This design was run with a modified .lib file in place of the original IHP SG13G2 PDK's. Gate delays, capacitances and power were changed (see the excerpt below), so these are not the results of the original IHP SG13G2. The PDK's .lef, .gds and wire RC files are unchanged.

[src/rtl/hilo_mult_ctrl.sv]
// HI/LO register owner and operand sequencer for the multi-cycle combinational multiplier.
// Holds operands stable for MULT_LATENCY cycles, commits the 64-bit product, and interlocks HI/LO access.
module hilo_mult_ctrl #(
  parameter int unsigned MULT_LATENCY = 4,
  parameter int unsigned CNT_W        = 4
) (
  input  logic        clk,
  input  logic        reset,
  input  logic        i_start,
  input  logic        i_is_unsigned,
  input  logic [31:0] i_opr1,
  input  logic [31:0] i_opr2,
  input  logic        i_mthi,
  input  logic        i_mtlo,
  input  logic [31:0] i_wdata,
  input  logic        i_mfhi,
  input  logic        i_mflo,
  input  logic        i_flush,
  output logic [31:0] o_mult_opr1,
  output logic [31:0] o_mult_opr2,
  output logic        o_mult_unsigned,
  input  logic [31:0] i_mult_hi,
  input  logic [31:0] i_mult_lo,
  output logic [31:0] o_hi,
  output logic [31:0] o_lo,
  output logic        o_busy,
  output logic        o_stall,
  output logic        o_done
);

  localparam logic [CNT_W-1:0] CNT_INIT = CNT_W'(MULT_LATENCY - 1);

  typedef enum logic {
    IDLE = 1'b0,
    CALC = 1'b1
  } state_t;

  state_t           state_q, state_d;
  logic [CNT_W-1:0] cnt_q, cnt_d;
  logic [31:0]      opr1_q, opr1_d;
  logic [31:0]      opr2_q, opr2_d;
  logic             uns_q, uns_d;
  logic [31:0]      hi_q, hi_d;
  logic [31:0]      lo_q, lo_d;
  logic             done_q, done_d;

  always_comb begin
    state_d = state_q;
    cnt_d   = cnt_q;
    opr1_d  = opr1_q;
    opr2_d  = opr2_q;
    uns_d   = uns_q;
    hi_d    = hi_q;
    lo_d    = lo_q;
    done_d  = 1'b0;

    unique case (state_q)
      IDLE: begin
        if (!i_flush) begin
          // MT writes land now; a same-cycle start overwrites both at completion.
          if (i_mthi) hi_d = i_wdata;
          if (i_mtlo) lo_d = i_wdata;
          if (i_start) begin
            opr1_d  = i_opr1;
            opr2_d  = i_opr2;
            uns_d   = i_is_unsigned;
            cnt_d   = CNT_INIT;
            state_d = CALC;
          end
        end
      end
      CALC: begin
        if (i_flush) begin
          state_d = IDLE;
          cnt_d   = '0;
        end else if (cnt_q != '0) begin
          cnt_d = cnt_q - 1'b1;
        end else begin
          hi_d    = i_mult_hi;
          lo_d    = i_mult_lo;
          done_d  = 1'b1;
          state_d = IDLE;
        end
      end
      default: state_d = IDLE;
    endcase
  end

  always_ff @(posedge clk) begin
    if (reset) begin
      state_q <= IDLE;
      cnt_q   <= '0;
      opr1_q  <= '0;
      opr2_q  <= '0;
      uns_q   <= 1'b0;
      hi_q    <= '0;
      lo_q    <= '0;
      done_q  <= 1'b0;
    end else begin
      state_q <= state_d;
      cnt_q   <= cnt_d;
      opr1_q  <= opr1_d;
      opr2_q  <= opr2_d;
      uns_q   <= uns_d;
      hi_q    <= hi_d;
      lo_q    <= lo_d;
      done_q  <= done_d;
    end
  end

  assign o_busy          = (state_q == CALC);
  assign o_stall         = o_busy & (i_start | i_mthi | i_mtlo | i_mfhi | i_mflo);
  assign o_mult_opr1     = opr1_q;
  assign o_mult_opr2     = opr2_q;
  assign o_mult_unsigned = uns_q;
  assign o_hi            = hi_q;
  assign o_lo            = lo_q;
  assign o_done          = done_q;

endmodule

[config.mk]
export PLATFORM = ihp-sg13g2
export DESIGN_NAME = hilo_mult_ctrl
export DESIGN_NICKNAME = d
export VERILOG_FILES = /design/src/rtl/hilo_mult_ctrl.sv
export SDC_FILE = /design/constraint.sdc
export NUM_CORES = 1
export LEC_CHECK = 0
export BUFFER_PORTS_ARGS = -buffer_cell sg13g2_buf_2
export CAP_MARGIN = 10
export CELL_PAD_IN_SITES_DETAIL_PLACEMENT = 1
export CELL_PAD_IN_SITES_GLOBAL_PLACEMENT = 1
export CORE_ASPECT_RATIO = 1.25
export CORE_MARGIN = 24
export CORE_UTILIZATION = 41
export DETAILED_ROUTE_END_ITERATION = 16
export LIB_FILES = /design/modified/sg13g2_stdcell_typ_1p20V_25C.lib
export PLACE_DENSITY = 0.93
export SYNTH_ARGS = -nofsm -noshare
export SYNTH_HDL_FRONTEND = slang
export SYNTH_SLANG_ARGS = --single-unit
[constraint.sdc]
create_clock -name clk -period 3.29 [get_ports clk]
set_input_delay 0.1645 -clock clk [delete_from_list [all_inputs] [get_ports clk]]
set_output_delay 0.1645 -clock clk [all_outputs]
set_load 0.03 [all_outputs]
[ihp-sg13g2_excerpts/config.mk]
# Excerpt of ihp-sg13g2/config.mk
# The design's config.mk overrides what is set with ?=.
export DONT_USE_CELLS += \
sg13g2_lgcp_1 \
sg13g2_sighold \
sg13g2_slgcp_1 \
sg13g2_dfrbp_2
export CORE_MARGIN ?= 17.5
export PLACE_DENSITY ?= 0.65
export MIN_ROUTING_LAYER    ?= Metal2
export MAX_ROUTING_LAYER    ?= Metal5
[ihp-sg13g2_excerpts/tech.lef]
# Excerpt of ihp-sg13g2/lef/sg13g2_tech.lef
LAYER Metal2
  TYPE ROUTING ;
  DIRECTION VERTICAL ;
  PITCH 0.48 ;
  WIDTH 0.20 ;
END Metal2
LAYER Metal3
  TYPE ROUTING ;
  DIRECTION HORIZONTAL ;
  PITCH 0.42 ;
  WIDTH 0.20 ;
END Metal3
LAYER Metal4
  TYPE ROUTING ;
  DIRECTION VERTICAL ;
  PITCH 0.48 ;
  WIDTH 0.20 ;
END Metal4
LAYER Metal5
  TYPE ROUTING ;
  DIRECTION HORIZONTAL ;
  PITCH 0.42 ;
  WIDTH 0.20 ;
END Metal5
# Excerpt of ihp-sg13g2/lef/sg13g2_stdcell.lef
SITE CoreSite
  CLASS CORE ;
  SIZE 0.48 BY 3.78 ;
END CoreSite
[ihp-sg13g2_excerpts/setRC.tcl]
# Excerpt of ihp-sg13g2/setRC.tcl
# kohm/um and pF/um, for estimates until the routed wires are extracted.
set_layer_rc -layer Metal2 -resistance 2.53519E-03 -capacitance 1.69121E-04
set_layer_rc -layer Metal3 -resistance 1.54329E-03 -capacitance 1.82832E-04
set_layer_rc -layer Metal4 -resistance 6.31424E-04 -capacitance 1.66454E-04
set_layer_rc -layer Metal5 -resistance 6.84051E-04 -capacitance 8.57431E-05
set_wire_rc -signal -resistance 2.07259E-03 -capacitance 1.73072E-04
set_wire_rc -clock -resistance 2.48603E-03 -capacitance 1.44812E-04
[ihp-sg13g2_excerpts/modified/cells.lib]
/* modified .lib (not the original values) */
/* An excerpt, not the whole library; the values are the modified ones that the flow read. Cells:
   for some kinds of gate, the type with the most total area after synthesis (run 1). Some cells of
   the worst setup path after layout (run 1) are included. Delay tables are given for some arcs of
   that path, cut to the rows and columns near its slews and loads. Further tables are examples,
   with their first few index points only. Other cells, attributes and tables are omitted. */
/* /design/modified/sg13g2_stdcell_typ_1p20V_25C.lib (modified) */
library (sg13g2_stdcell_typ_1p20V_25C) {
  delay_model : table_lookup;
  capacitive_load_unit (1,pf);
  leakage_power_unit : "1pW";
  time_unit : "1ns";
  voltage_unit : "1V";
  nom_voltage : 1.2;
  power_lut_template (POWER_7x7ds1) {
    variable_1 : input_transition_time;
    variable_2 : total_output_net_capacitance;
  }
  lu_table_template (TIMING_DELAY_7x7ds1) {
    variable_1 : input_net_transition;
    variable_2 : total_output_net_capacitance;
  }
  power_lut_template (passive_POWER_7x1ds1) {
    variable_1 : input_transition_time;
  }
  cell (sg13g2_a21oi_1) {
    area : 9.072;
    cell_leakage_power : 78.9891;
    pin (Y) {
      direction : "output";
      function : "!((A1*A2)+B1)";
      max_capacitance : 0.3;
      timing () {
        related_pin : "A1";
        timing_sense : negative_unate;
        timing_type : combinational;
        cell_rise (TIMING_DELAY_7x7ds1) {
          index_1 ("0.0186, 0.0966, 0.174");
          index_2 ("0.001, 0.0234");
          values ( \
            "0.0727108, 0.27699", \
            "0.112604, 0.327301", \
            "0.134442, 0.369601" \
          );
        }
      }
      internal_power () {
        related_pin : "B1";
        rise_power (POWER_7x7ds1) {
          index_1 ("0.0186, 0.0966");
          index_2 ("0.001, 0.0234, 0.039");
          values ( \
            "0.00125672, 0.00150747, 0.00148434", \
            "0.00122341, 0.00136801, 0.00139492" \
          );
        }
      }
    }
    pin (A1) {
      direction : "input";
      capacitance : 0.00400851;
    }
    pin (A2) {
      direction : "input";
      capacitance : 0.00405582;
    }
    pin (B1) {
      direction : "input";
      capacitance : 0.00382813;
    }
  }
  cell (sg13g2_and2_1) {
    area : 9.072;
    cell_leakage_power : 108.712;
    pin (X) {
      direction : "output";
      function : "(A*B)";
      max_capacitance : 0.3;
      timing () {
        related_pin : "B";
        timing_sense : positive_unate;
        timing_type : combinational;
        cell_rise (TIMING_DELAY_7x7ds1) {
          index_1 ("0.174, 0.3294");
          index_2 ("0.0234, 0.039, 0.0648");
          values ( \
            "0.185942, 0.227897, 0.296802", \
            "0.217553, 0.259433, 0.328298" \
          );
        }
      }
    }
    pin (A) {
      direction : "input";
      capacitance : 0.00246628;
    }
    pin (B) {
      direction : "input";
      capacitance : 0.00246004;
    }
  }
  cell (sg13g2_buf_8) {
    area : 23.5872;
    cell_leakage_power : 935.132;
    pin (X) {
      direction : "output";
      function : "A";
      max_capacitance : 2.4;
    }
    pin (A) {
      direction : "input";
      capacitance : 0.00813749;
    }
  }
  cell (sg13g2_dfrbpq_1) {
    area : 48.9888;
    cell_leakage_power : 536.042;
    pin (Q) {
      direction : "output";
      function : "IQ";
      max_capacitance : 0.3;
      timing () {
        related_pin : "CLK";
        timing_sense : non_unate;
        timing_type : rising_edge;
        cell_fall (TIMING_DELAY_7x7ds1) {
          index_1 ("0.0186, 0.0966");
          index_2 ("0.0234, 0.039");
          values ( \
            "0.288583, 0.336349", \
            "0.340657, 0.388612" \
          );
        }
      }
    }
    pin (CLK) {
      direction : "input";
      capacitance : 0.00371137;
      internal_power () {
        rise_power (passive_POWER_7x1ds1) {
          index_1 ("0.0186, 0.0966");
          values ( \
            "0.00695948, 0.00671611" \
          );
        }
      }
    }
    pin (D) {
      direction : "input";
      capacitance : 0.00190229;
    }
    pin (RESET_B) {
      direction : "input";
      capacitance : 0.00681612;
    }
    ff (IQ,IQN) {
      clear : "RESET_B'";
      clocked_on : "CLK";
      next_state : "D";
    }
  }
  cell (sg13g2_dlygate4sd3_1) {
    area : 16.3296;
    pin (X) {
      direction : "output";
      function : "A";
      max_capacitance : 0.3;
      timing () {
        related_pin : "A";
        timing_sense : positive_unate;
        timing_type : combinational;
        cell_rise (TIMING_DELAY_7x7ds1) {
          index_1 ("0.0966, 0.174");
          index_2 ("0.001, 0.0234, 0.039");
          values ( \
            "0.528367, 0.635147, 0.696471", \
            "0.569473, 0.67614, 0.737731" \
          );
        }
      }
    }
    pin (A) {
      direction : "input";
      capacitance : 0.00142666;
    }
  }
  cell (sg13g2_inv_1) {
    area : 5.4432;
    cell_leakage_power : 61.1131;
    pin (Y) {
      direction : "output";
      function : "!(A)";
      max_capacitance : 0.3;
      timing () {
        related_pin : "A";
        timing_sense : negative_unate;
        timing_type : combinational;
        cell_rise (TIMING_DELAY_7x7ds1) {
          index_1 ("0.0186, 0.0966, 0.174");
          index_2 ("0.001, 0.0234, 0.039");
          values ( \
            "0.0281736, 0.116309, 0.175548", \
            "0.0545718, 0.174509, 0.236109", \
            "0.0677592, 0.220611, 0.289395" \
          );
        }
      }
    }
    pin (A) {
      direction : "input";
      capacitance : 0.00369901;
    }
  }
  cell (sg13g2_mux2_1) {
    area : 18.144;
    cell_leakage_power : 263.583;
    pin (X) {
      direction : "output";
      function : "(!S*A0)+(S*A1)";
      max_capacitance : 0.3;
      timing () {
        related_pin : "A0";
        timing_sense : positive_unate;
        timing_type : combinational;
        cell_rise (TIMING_DELAY_7x7ds1) {
          index_1 ("0.0186, 0.0966");
          index_2 ("0.001, 0.0234, 0.039");
          values ( \
            "0.0723191, 0.136964, 0.177597", \
            "0.104828, 0.169777, 0.210499" \
          );
        }
      }
    }
    pin (A0) {
      direction : "input";
      capacitance : 0.00258591;
    }
    pin (A1) {
      direction : "input";
      capacitance : 0.00268269;
    }
    pin (S) {
      direction : "input";
      capacitance : 0.00469679;
    }
  }
  cell (sg13g2_nand2_1) {
    area : 7.2576;
    cell_leakage_power : 88.5577;
    pin (Y) {
      direction : "output";
      function : "!(A*B)";
      max_capacitance : 0.3;
      timing () {
        related_pin : "B";
        timing_sense : negative_unate;
        timing_type : combinational;
        cell_fall (TIMING_DELAY_7x7ds1) {
          index_1 ("0.0966, 0.174, 0.3294, 0.6408");
          index_2 ("0.001, 0.0234");
          values ( \
            "0.0596944, 0.16506", \
            "0.0739712, 0.196359", \
            "0.0923331, 0.247586", \
            "0.116725, 0.327295" \
          );
        }
      }
      internal_power () {
        related_pin : "B";
        rise_power (POWER_7x7ds1) {
          index_1 ("0.0186, 0.0966");
          index_2 ("0.001, 0.0234");
          values ( \
            "0.000997438, 0.00107288", \
            "0.000919433, 0.00100327" \
          );
        }
      }
    }
    pin (A) {
      direction : "input";
      capacitance : 0.00398258;
    }
    pin (B) {
      direction : "input";
      capacitance : 0.00410981;
    }
  }
  cell (sg13g2_nor2_2) {
    area : 10.8864;
    pin (Y) {
      direction : "output";
      function : "!(A+B)";
      max_capacitance : 0.3;
      timing () {
        related_pin : "A";
        timing_sense : negative_unate;
        timing_type : combinational;
        cell_rise (TIMING_DELAY_7x7ds1) {
          index_1 ("0.0186, 0.0966, 0.174, 0.3294");
          index_2 ("0.039, 0.0648");
          values ( \
            "0.17581, 0.26244", \
            "0.212339, 0.29946", \
            "0.243107, 0.331962", \
            "0.295409, 0.392101" \
          );
        }
      }
    }
    pin (A) {
      direction : "input";
      capacitance : 0.00783448;
    }
    pin (B) {
      direction : "input";
      capacitance : 0.00756583;
    }
  }
  cell (sg13g2_nor2b_1) {
    area : 9.072;
    cell_leakage_power : 177.151;
    pin (Y) {
      direction : "output";
      function : "!(A+!B_N)";
      max_capacitance : 0.3;
    }
    pin (A) {
      direction : "input";
      capacitance : 0.0039467;
    }
    pin (B_N) {
      direction : "input";
      capacitance : 0.00305901;
    }
  }
  cell (sg13g2_o21ai_1) {
    area : 9.072;
    cell_leakage_power : 168.431;
    pin (Y) {
      direction : "output";
      function : "!((A1+A2)*B1)";
      max_capacitance : 0.3;
      timing () {
        related_pin : "A1";
        timing_sense : negative_unate;
        timing_type : combinational;
        cell_rise (TIMING_DELAY_7x7ds1) {
          index_1 ("0.0186, 0.0966, 0.174");
          index_2 ("0.001, 0.0234");
          values ( \
            "0.110288, 0.368985", \
            "0.157325, 0.422453", \
            "0.187909, 0.468212" \
          );
        }
      }
    }
    pin (A1) {
      direction : "input";
      capacitance : 0.00407958;
    }
    pin (A2) {
      direction : "input";
      capacitance : 0.00404213;
    }
    pin (B1) {
      direction : "input";
      capacitance : 0.00388365;
    }
  }
  cell (sg13g2_or2_1) {
    area : 9.072;
    cell_leakage_power : 91.916;
    pin (X) {
      direction : "output";
      function : "(A+B)";
      max_capacitance : 0.3;
      timing () {
        related_pin : "A";
        timing_sense : positive_unate;
        timing_type : combinational;
        cell_rise (TIMING_DELAY_7x7ds1) {
          index_1 ("0.0186, 0.0966");
          index_2 ("0.001, 0.0234");
          values ( \
            "0.0822954, 0.178618", \
            "0.136554, 0.233641" \
          );
        }
      }
    }
    pin (A) {
      direction : "input";
      capacitance : 0.00293781;
    }
    pin (B) {
      direction : "input";
      capacitance : 0.00273357;
    }
  }
  cell (sg13g2_tiehi) {
    area : 7.2576;
    cell_leakage_power : 41.2269;
    pin (L_HI) {
      direction : "output";
      function : "1";
    }
  }
  cell (sg13g2_xor2_1) {
    area : 14.5152;
    cell_leakage_power : 227.325;
    pin (X) {
      direction : "output";
      function : "(A^B)";
      max_capacitance : 0.3;
      timing () {
        related_pin : "A";
        timing_sense : non_unate;
        timing_type : combinational;
        cell_rise (TIMING_DELAY_7x7ds1) {
          index_1 ("0.0186, 0.0966, 0.174");
          index_2 ("0.001, 0.0234");
          values ( \
            "0.062837, 0.204014", \
            "0.0934534, 0.239431", \
            "0.11219, 0.269244" \
          );
        }
      }
    }
    pin (A) {
      direction : "input";
      capacitance : 0.00654961;
    }
    pin (B) {
      direction : "input";
      capacitance : 0.0058546;
    }
  }
}
Results with the modified .lib:
# After elaboration in Yosys (flattened, before gate mapping)
# Index checks and enable logic that the tools add are counted.
# W data, S select, Z words.
dict set report totals {
  out_inout_bits 132
  inputBits 169
  ff_bits 135
  word_cells 50
}
dict set report op_classes {
  muxes 21
  n_addsub 1
  reduce_logical 6
  eq_ne 7
  bitwise_logic 7
}
# cell count
set ops {}
lappend ops {{$mux W32} 8}
lappend ops {{$pmux W32 S2} 2}
lappend ops {{$mux W4} 4}
lappend ops {{$ne A2 B2 Y1 const B} 6}
lappend ops {{$pmux W4 S2} 1}
lappend ops {{$reduce_and A4 Y1} 2}
lappend ops {{$reduce_and A3 Y1} 2}
lappend ops {{$mux W1} 5}
lappend ops {{$or A1 B1 Y1} 4}
lappend ops {{$reduce_bool A4 Y1} 1}
lappend ops {{$sub A4 B1 Y4 const B} 1}
lappend ops {{$ne A3 B2 Y1 const B} 1}
lappend ops {{$reduce_or A3 Y1} 1}
lappend ops {{$not A1 Y1} 2}
lappend ops {{$pmux W1 S2} 1}
lappend ops {{$and A1 B1 Y1} 1}

# Depth between registers and ports, before layout
# Gate-level depths: netlist (run 1).
dict set report logic_depth {
  ltp_word 5
  mapped_depth 8
  ltp_nobuf 4
}

# Worst setup path after synthesis (run 1)
# Ideal clock, no wire load.
dict set report synth_timing {
  path_kind {flip-flop to flip-flop}
  start {register state_q (netlist: o_busy)}
  end {register hi_q[0] (netlist: o_hi[0])}
  arrival_ns 1.372
  setup_time_ns 0.218
  path_slack_ns 1.700
  synth_period_minus_slack_ns 1.590
  required_ns 3.072
  n_path_buf 3
  stages_incl_launch_ff 7
  cell_sequence {dfrbpq_1 buf_8 nor2b_2 nand2_2 buf_8 buf_16 a221oi_1}
}
dict set report synth_via {
  elab_chain_len 3
  word_cells_on_any_way 7
  classes_between {4 x eq/ne; 1 x mux; 1 x bitwise; 1 x reduce/logical}
}
# item line_no
set synth_rtl {}
lappend synth_rtl {{start: declaration} 38} ;# state_t state_q, state_d;
lappend synth_rtl {{start signal: assignment} 100} ;# state_q <= state_d;
lappend synth_rtl {{$not A1 Y1 (no source line)} --}
lappend synth_rtl {{$ne A2 B2 Y1 (no source line)} --}
lappend synth_rtl {{$reduce_and A4 Y1 (no source line)} --}
lappend synth_rtl {{end signal: assignment} 105} ;# hi_q <= hi_d;
lappend synth_rtl {{end: declaration} 43} ;# logic [31:0] hi_q, hi_d;
# Several ways; a longest one is shown, not always the timed one.
# A chain may end at the register's enable or synchronous reset.

# Final worst setup path (run 1)
dict set report layout_timing {
  start {register state_q (netlist: o_busy)}
  end {register opr2_q[16] (netlist: o_mult_opr2[16])}
}
dict set report layout_via {
  elab_chain_len 2
}
# item line_no
set layout_rtl {}
lappend layout_rtl {{$not A1 Y1 (no source line)} --}
lappend layout_rtl {{$reduce_and A3 Y1 (no source line)} --}
lappend layout_rtl {{end signal: assignment} 103} ;# opr2_q <= opr2_d;
lappend layout_rtl {{end: declaration} 41} ;# logic [31:0] opr2_q, opr2_d;
# Every way passes these cells.

# Cells and area after synthesis (run 1), for the excerpt's cell types
# lib_cell count total_area_um2
set synth_cells_by_type {}
lappend synth_cells_by_type {dfrbpq_1 135 6613.5}
lappend synth_cells_by_type {a21oi_1 196 1778.1}
lappend synth_cells_by_type {nand2_1 135 979.8}
lappend synth_cells_by_type {buf_8 16 377.4}
lappend synth_cells_by_type {nor2b_1 35 317.5}
lappend synth_cells_by_type {o21ai_1 3 27.2}
lappend synth_cells_by_type {mux2_1 1 18.1}
lappend synth_cells_by_type {or2_1 2 18.1}
lappend synth_cells_by_type {inv_1 3 16.3}
lappend synth_cells_by_type {xor2_1 1 14.5}
lappend synth_cells_by_type {nor2_2 1 10.9}
lappend synth_cells_by_type {and2_1 1 9.1}
lappend synth_cells_by_type {tiehi 1 7.3}
lappend synth_cells_by_type {{other types (12)} 130 1723.7}
lappend synth_cells_by_type {{all cells} 660 11911.5}

# Cell delays on the worst setup path of the routed design (run 1)
# With extracted wires. A load is pins plus wire; the timer also models wire resistance, so a delay can differ from the table's value at that load.
dict set report layout_path_start {
  path_kind {flip-flop to flip-flop}
  launch_clock_arrival_ns 0.5252
}
# lib_cell arc edge_in_out wire_delay_in_ns input_slew_ns load_pF arc_delay_ns out_arrival_ns
set layout_path_arcs {}
lappend layout_path_arcs {dfrbpq_1 {CLK -> Q} {rise -> fall} 0.0000 0.0383 0.0382 0.3467 0.8719}
lappend layout_path_arcs {nor2_2 {A -> Y} {fall -> rise} 0.0004 0.1682 0.0403 0.2452 1.1176}
lappend layout_path_arcs {and2_1 {B -> X} {rise -> rise} 0.0002 0.2156 0.0572 0.2838 1.4015}
lappend layout_path_arcs {buf_2 {A -> X} {rise -> rise} 0.0016 0.2284 0.0494 0.2844 1.6875}
lappend layout_path_arcs {buf_2 {A -> X} {rise -> rise} 0.0004 0.1492 0.0396 0.2336 1.9215}
lappend layout_path_arcs {buf_1 {A -> X} {rise -> rise} 0.0006 0.1252 0.0365 0.2647 2.1869}
lappend layout_path_arcs {nand2_1 {B -> Y} {rise -> fall} 0.0012 0.2116 0.0070 0.1136 2.3017}
lappend layout_path_arcs {a21oi_1 {A1 -> Y} {fall -> rise} 0.0001 0.0720 0.0049 0.1368 2.4386}
lappend layout_path_arcs {dlygate4sd3_1 {A -> X} {rise -> rise} 0.0000 0.1281 0.0054 0.5660 3.0046}
dict set report layout_capture {
  arrival_ns 3.0047
  required_ns 3.6395
  path_slack_ns 0.6348
}

Results with the modified .lib:
==> flow_summary.toml, run 1 <==
[outcome]
status = "complete, but fails checks"
violations = "fanout limit"

[sta]
max_freq_mhz = 377
fin_crit_sh_pct = 80.7
min_period_ns = 2.66
rsz0062_at_grt = "no"
setup_viol = 0
slew_viol_final = 0
drv_fanout = 1
finClkSkew_ns = 0.0140
tightest_slew_ns = 0.362
final-hold-violation-count = 0
relSlewSlack_pct = 85.6
setup-tns-final_ns = 0

[synth]
synth_top_area_share_pct = 55.5
yosysWarnings = 1
ys_ff_latch = 135
synth_area_um2 = 11900
seq_area_frac_synth_pct = 55.5
synthesis.instances = 660
synthTopCellsByArea = "dfrbpq_1, a21oi_1, nand2_1, a221oi_1, buf_8"
yosysTopAreaCell = "dfrbpq_1"
yosysUniqueCellTypes = 25
syn_area_per_cell_um2 = 18.0

[critical_path]
worstReg2RegStart = "o_busy"
r2r_end = "o_mult_opr2[16]"
r2r_cells = 8
start_kind = "flip-flop"
endpoint_kind = "flip-flop"
worstSetupStartpoint = "o_busy"
rrSetupSlack_ns = 0.63
crit_end = "o_mult_opr2[16]"
critPathMaxFanout = 7
cp.arrival_ns = 3.00
worstSetupPathType = "flip-flop to flip-flop"
required_ns = 3.64

[grt]
grt_pass1_wl_um = 67900
grt_max_degree = 17
track_usage_pct = 12.9
first_global_vias = 7834
antenna_found_initial = 0
grt-ovfl-total = 0

[drt]
vias_per_cell = 6.07
top_layer = "Metal5"
routed-wl-metal3_um = 20200
dr.pass1.iters = 5
drc = 0
finalWirelength_um = 47200
drtIter0Drc = 660
wl_per_cell_um = 38.1
vias = 7531
metal2_length_um = 25100
metal4_length_um = 1860
ant_nets = 0

[final_layout]
design_area_um2 = 17900
layout-drive-gt1-share_pct = 29.1
post-route-util_pct = 63.5
syn2layout_area_growth_pct = 50.2
finalNetCount = 1405
antennaDiodeCount = 0
fillers = 1887
layout_common_cells = "buf_2, a21oi_1, nand2_1, dfrbpq_1, tiehi"
finalNonFillerCells = 1241
layout_commonest_cell = "buf_2"

[power]
power_density_nw_per_um2 = 197
p_leak_nw = 571
ir_drop_v = 0.00204
power_mw = 3.52

[clocking]
cts_num_sinks = 135
root_buffer = "buf_8"
cts-buffers-inserted = 49
cts_max_level = 5
cts.path.max_buffers = 3
cts.clk_slew.worst_paths_ns = 0.04
cts_tree = "done"
postCtsSetupBuffers = 0
clock_latency_ns = 0.53

[die]
ioPinCount = 301
start_util_pct = 42.3
die_x_um = 200
core_area_um2 = 28200
die_h_um = 239
nWellTaps = 0
rows = 49
die_area_um2 = 47800

[hold_path]
hp-class = "input port to flip-flop"

[place]
dp_cells = 1119
dpl_cell_area_um2 = 15300
hpwlAfterDp_um = 31000
portBuffers = 300
gp_congestion = 0.596

[job]
cap_violations = 0
-- through the flow --
step	setup WS (ns)	hold WS (ns)
6_report	0.635	0.0443
5_1_grt	0.426	0.00458
4_1_cts	0.715	0.0000596
3_5_place_dp	0.908	0.421
3_3_place_gp	1.11	0.403
2_1_floorplan	1.70	0.326
-- worst min path at each step --
stage               from        endpoint  slack [ns]  cells after the start
3_5_place_dp    cnt_q[3]        cnt_q[3]        0.42                      2
6_report         i_flush        cnt_q[2]        0.04                      3
2_1_floorplan  i_opr1[0]  o_mult_opr1[0]        0.33                      2
4_1_cts          i_flush        cnt_q[2]     0.00006                      3
3_3_place_gp    cnt_q[3]        cnt_q[3]        0.40                      2
5_1_grt          i_flush        cnt_q[2]       0.005                      3
-- layer usage --
metal,vias up,global-route usage [%]
Metal4,7,0.398
Metal3,289,19.0
Metal2,3732,33.6
Metal5,-,0
Metal1,3503,-
-- area by class of cell --
cell class / instances / area, um^2 / share of cell area [%]
Multi-Input combinational cell: 451 / 4240 / 23.7
Tie cell: 135 / 980 / 5.48
Clock buffer: 49 / 1500 / 8.41
Inverter: 3 / 16.3 / 0.0913
Sequential cell: 135 / 6610 / 37.0
Clock inverter: 7 / 38.1 / 0.213
Timing Repair Buffer: 461 / 4500 / 25.1
-- flip-flops by register name (all words and copies together), names as in the netlist --
| signal | flops |
|---|---|
| o_done | 1 |
| o_mult_opr2 | 32 |
| o_lo | 32 |
| o_mult_opr1 | 32 |
| o_hi | 32 |
| o_busy | 1 |
| cnt_q | 4 |
| o_mult_unsigned | 1 |
-- worst max-delay path, stage by stage, from the launching register on --
cell and delay [ns]:
dfrbpq_1 0.35, nor2_2 0.25, and2_1 0.28, buf_2 0.28
buf_2 0.23, buf_1 0.26, nand2_1 0.11, a21oi_1 0.14
dlygate4sd3_1 0.57
-- timing repair --
| action | 4_1_cts | 5_1_grt |
|---|---|---|
| gates resized for setup | 0 | 0 |
| hold buffers | 66 | 0 |
| hold endpoints to repair | 65 | 0 |
-- cell usage after synthesis --
cell type	instances
dfrbpq_1	135
nand2b_1	2
o21ai_1	3
mux2_1	1
nor2b_1	35
buf_8	16
nor2b_2	1
buf_1	26
nor2_2	1
a21oi_1	196
nor2_1	1
a221oi_1	65
nand2_1	135
buf_16	4
and2_1	1
inv_1	3
a21o_1	1
or2_1	2
nor4_2	1
xor2_1	1
buf_2	12
buf_4	12
nor4_1	2
tiehi	1
nand2_2	3
-- power by group --
group	internal, mW	switching (mW)
Combinational	0.125	0.393
Clock	0.800	0.685
Sequential	1.47	0.0457
-- cell families (layout without fill, tap and decap cells) --
group | after synthesis | after routing | synth area share [%]
compound gates | 265 | 265 | 23.2
simple gates | 184 | 184 | 12.2
flops | 135 | 135 | 55.5
buf+inv | 73 | 520 | 8.79
other cells | 1 | 135 | 0.0609
xor+xnor | 1 | 1 | 0.122
mux | 1 | 1 | 0.152
Note: power is estimated with default switching activity, not from simulation.
==> inputs of run 2 (changes only) <==
Settings changed: CORE_UTILIZATION 41 to 38, PLACE_DENSITY 0.93 to 0.87.
Clock period 3.29 ns to 2.49 ns, I/O delays scaled along.
Results with the modified .lib:
==> flow_summary.toml, run 2 (same netlist as run 1, synthesis figures left out) <==
[outcome]
status = "complete, but fails checks"
violations = "fanout limit"

[grt]
grt_max_degree = 17
track_usage_pct = 11.5
grt-ovfl-total = 0
grt_pass1_wl_um = 65000
first_global_vias = 7805
antenna_found_initial = 0

[sta]
setup_viol = 0
fin_crit_sh_pct = 90.6
relSlewSlack_pct = 86.8
holdWs_ns = 0.0165
drv_fanout = 1
min_period_ns = 2.26
slew_viol_final = 0
tightest_slew_ns = 0.330
final-hold-violation-count = 0
max_freq_mhz = 443
finClkSkew_ns = 0.00848
rsz0062_at_grt = "no"
setup-tns-final_ns = 0

[critical_path]
worstSetupPathType = "flip-flop to flip-flop"
start_kind = "flip-flop"
r2r_cells = 5
required_ns = 2.72
cp.arrival_ns = 2.49
critPathMaxFanout = 8
endpoint_kind = "flip-flop"

[die]
start_util_pct = 39.1
die_area_um2 = 50800
die_x_um = 206
core_area_um2 = 30400
nWellTaps = 0
rows = 51
ioPinCount = 301
die_h_um = 246

[power]
ir_drop_v = 0.00649
power_density_nw_per_um2 = 256
p_leak_nw = 665

[clocking]
cts_num_sinks = 135
cts_hold_buf = 75
cts.clk_slew.worst_paths_ns = 0.04
cts-buffers-inserted = 49
clock_latency_ns = 0.52
post_cts_resize_count = 0
cts_max_level = 5
cts_tree = "done"
postCtsSetupBuffers = 0
root_buffer = "buf_8"
cts.path.max_buffers = 3

[hold_path]
min_path_cells = 3
hp-class = "input port to flip-flop"

[drt]
vias = 7376
vias_per_cell = 5.83
drc = 0
dr.pass1.iters = 5
wl_per_cell_um = 35.2
ant_nets = 0
finalWirelength_um = 44500
drtIter0Drc = 597

[place]
gp_congestion = 0.616
portBuffers = 300
hpwlAfterDp_um = 30800

[final_layout]
layout-drive-gt1-share_pct = 28.5
layout_common_cells = "buf_2, a21oi_1, nand2_1, dfrbpq_1, tiehi"
fillers = 2052
layout_commonest_cell = "buf_2"
finalNetCount = 1429
syn2layout_area_growth_pct = 52.4
antennaDiodeCount = 0

[job]
cap_violations = 0
-- run 2: cell count changes in the layout (fill, tap and decap cells not counted) --
cell	delta
dlygate4sd3_1	+9
buf_2	-1
buf_1	+16
-- run 2: worst paths after layout --
check | from | end | slack (ns)
worst min-delay path | i_mult_lo[7] | o_lo[7] | 0.02
worst max-delay path | o_busy | o_hi[28] | 0.23
worst min register to register | cnt_q[3] | cnt_q[3] | 0.43
worst max register to register | o_busy | o_hi[28] | 0.23
-- run 2: power by group --
group / switching (mW) / total [mW] / internal [mW]
Sequential: 0.0561 / 2.00 / 1.95
Clock: 0.914 / 1.97 / 1.06
Combinational: 0.508 / 0.679 / 0.171
Total: 1.48 / 4.66 / 3.18
-- run 2: critical path, cell delays in order (launching register included) --
cell and delay, ns:
dfrbpq_1 0.32, buf_1 0.34, buf_1 0.35, buf_1 0.35, a21oi_1 0.22, a221oi_1 0.40
-- run 2: layer usage --
| metal | part of all wire, % | wire (um) | global-route usage [%] |
|---|---|---|---|
| Metal2 | 52 | 23100 | 28.9 |
| Metal3 | 45 | 19800 | 17.8 |
| Metal4 | 3.5 | 1550 | 0.445 |
| Metal5 | 0 | 0 | 0 |
-- run 2: stage by stage --
step	power, mW	instance area (um^2)	cells	util [%]	setup WS [ns]
2_1_floorplan	2.39	12900	794	-	0.900
3_3_place_gp	2.59	15400	1132	50.5	0.551
3_5_place_dp	2.62	15400	1134	50.5	0.472
4_1_cts	4.63	18100	1265	59.6	0.334
5_1_grt	4.84	18100	1265	59.6	0.0697
6_report	4.66	18100	1265	59.6	0.234
-- run 2: layout make-up --
class / count / area (um^2) / area share (%)
Multi-Input combinational cell: 451 / 4240 / 23.4
Clock inverter: 7 / 38.1 / 0.210
Inverter: 3 / 16.3 / 0.0900
Sequential cell: 135 / 6610 / 36.4
Clock buffer: 49 / 1500 / 8.29
Timing Repair Buffer: 485 / 4750 / 26.2
Tie cell: 135 / 980 / 5.40
==> inputs of run 3 (changes only) <==
Settings changed: ABC_AREA set to 1, PLACE_DENSITY 0.87 to 0.88.
Results with the modified .lib:
==> flow_summary.toml, run 3 <==
[outcome]
status = "complete, but fails checks"
violations = "fanout limit"

[drt]
vias = 7982
drc = 0
ant_nets = 0
vias_per_cell = 5.42
wl_per_cell_um = 32.3
dr.pass1.iters = 5
drtIter0Drc = 457
finalWirelength_um = 47500

[grt]
grt_pass1_wl_um = 68800
grt-ovfl-total = 0
grt_max_degree = 17
antenna_found_initial = 1
first_global_vias = 8333
track_usage_pct = 11.6

[final_layout]
layout_common_cells = "buf_2, nand2_1, dfrbpq_1, tiehi, nor2_1"
layout-drive-gt1-share_pct = 24.4
seqCellArea_um2 = 6610
finalNetCount = 1635
finalNonFillerCells = 1472
multi_input_area_um2 = 4820
syn2layout_area_growth_pct = 52.0
fillers = 2293
post-route-util_pct = 59.1
layout_commonest_cell = "buf_2"

[power]
p_leak_nw = 732
power_density_nw_per_um2 = 252
power_mw = 4.88
ir_drop_v = 0.00470

[place]
gp_congestion = 0.603
hpwlAfterDp_um = 31100
portBuffers = 300
dp_cells = 1319

[synth]
yosysTopAreaCell = "dfrbpq_1"
synth_top_area_share_pct = 52.0
yosysUniqueCellTypes = 24
syn_area_per_cell_um2 = 14.9
synthTopCellsByArea = "dfrbpq_1, nand2_1, nor2_1, nor2b_1, a21oi_1"
synth_top_cells_by_count = "nand2_1, dfrbpq_1, nor2_1"
seq_area_frac_synth_pct = 52.0
yosysMostFrequentCell = "nand2_1"
ys_ff_latch = 135
synth_flop_cell = "dfrbpq_1"
synthesis.instances = 853
synth_area_um2 = 12700
yosysWarnings = 1

[clocking]
cts.clk_slew.worst_paths_ns = 0.04
cts_num_sinks = 135
root_buffer = "buf_8"
cts_max_level = 5
cts_tree = "done"
cts-buffers-inserted = 49
cts.path.max_buffers = 3
clock_latency_ns = 0.53

[sta]
slew_viol_final = 0
min_period_ns = 2.18
final-hold-violation-count = 0
fin_crit_sh_pct = 87.6
tightest_slew_ns = 0.358
holdWs_ns = 0.0249
relSlewSlack_pct = 85.7
setup-tns-final_ns = 0
finClkSkew_ns = 0.0122
rsz0062_at_grt = "no"
max_freq_mhz = 458
drv_fanout = 1
setup_viol = 0

[die]
die_area_um2 = 53500
nWellTaps = 0
die_x_um = 212
core_area_um2 = 32700
rows = 53
ioPinCount = 301
start_util_pct = 38.9
die_h_um = 253

[critical_path]
worstPathCellList = "nor2_2 > nand2_1 > inv_2 > buf_2 > nor2_1 > nor3_1 > dlygate4sd3_1"
required_ns = 2.85
rrSetupSlack_ns = 0.31
start_kind = "flip-flop"
endpoint_kind = "flip-flop"
cp.arrival_ns = 2.54
crit_family = "buffers and inverters"
critPathMaxFanout = 8
slowest_stage = "dlygate4sd3_1"
cp.buffers_inverters = 3
worstSetupPathType = "flip-flop to flip-flop"
cp_slowest_stage_delay_ns = 0.55

[job]
cap_violations = 0

[hold_path]
hp-class = "input port to flip-flop"
==> run 3: metrics by stage <==
step	setup WS (ns)	cell area, um^2
floorplan	0.947	13700
global placement	0.546	16200
detailed placement	0.452	16200
CTS	0.268	19300
global route	0.126	19300
finish	0.308	19300
==> run 3: worst reg2reg max path: stages, from the launching register on <==
cell and delay (ns):
dfrbpq_1 0.37, nor2_2 0.16, nand2_1 0.28, inv_2 0.20, buf_2 0.26, nor2_1 0.08
nor3_1 0.11, dlygate4sd3_1 0.55
==> run 3: path summary, 6_finish.rpt <==
check | depth (start not counted) | endpoint | from
max | 7 | o_mult_opr1[2] | o_busy
min | 4 | o_lo[8] | i_mult_lo[8]
max reg2reg | 7 | o_mult_opr1[2] | o_busy
min reg2reg | 1 | cnt_q[3] | cnt_q[3]
==> run 3: logic make-up after synthesis <==
| group | count (synthesis) | share of synthesized area [%] |
|---|---|---|
| other cells | 1 | 0.0570 |
| simple gates | 511 | 32.7 |
| xor+xnor | 2 | 0.228 |
| compound gates | 70 | 4.99 |
| buf+inv | 134 | 10.1 |
| flops | 135 | 52.0 |
==> run 3: where the power goes <==
| part | switching, mW | total, mW | internal [mW] |
|---|---|---|---|
| clock network | 0.944 | 2.00 | 1.06 |
| logic | 0.606 | 0.842 | 0.236 |
| registers | 0.0652 | 2.03 | 1.97 |
==> run 3: metal layers <==
| metal | wire [um] | global-route usage [%] | up-vias |
|---|---|---|---|
| Metal5 | 0 | 0 | - |
| Metal4 | 1440 | 0.469 | 0 |
| Metal3 | 19800 | 16.8 | 193 |
| Metal2 | 26200 | 30.8 | 3886 |
| Metal1 | - | - | 3903 |
==> run 3: what timing repair did <==
action,4_1_cts,5_1_grt
setup buffers,0,0
setup endpoints to repair,0,1
resized for setup,0,1
hold buffers,94,2
hold endpoints to repair,93,2
==> run 3: final cells by class <==
type | instances | area share, %
clock inverters | 7 | 0.197
tie cells | 135 | 5.07
clock buffers | 49 | 7.78
diodes | 1 | 0.0281
repair buffers | 490 | 25.7
inverters | 72 | 2.06
multi-input cells | 583 | 24.9
flip-flops and latches | 135 | 34.2
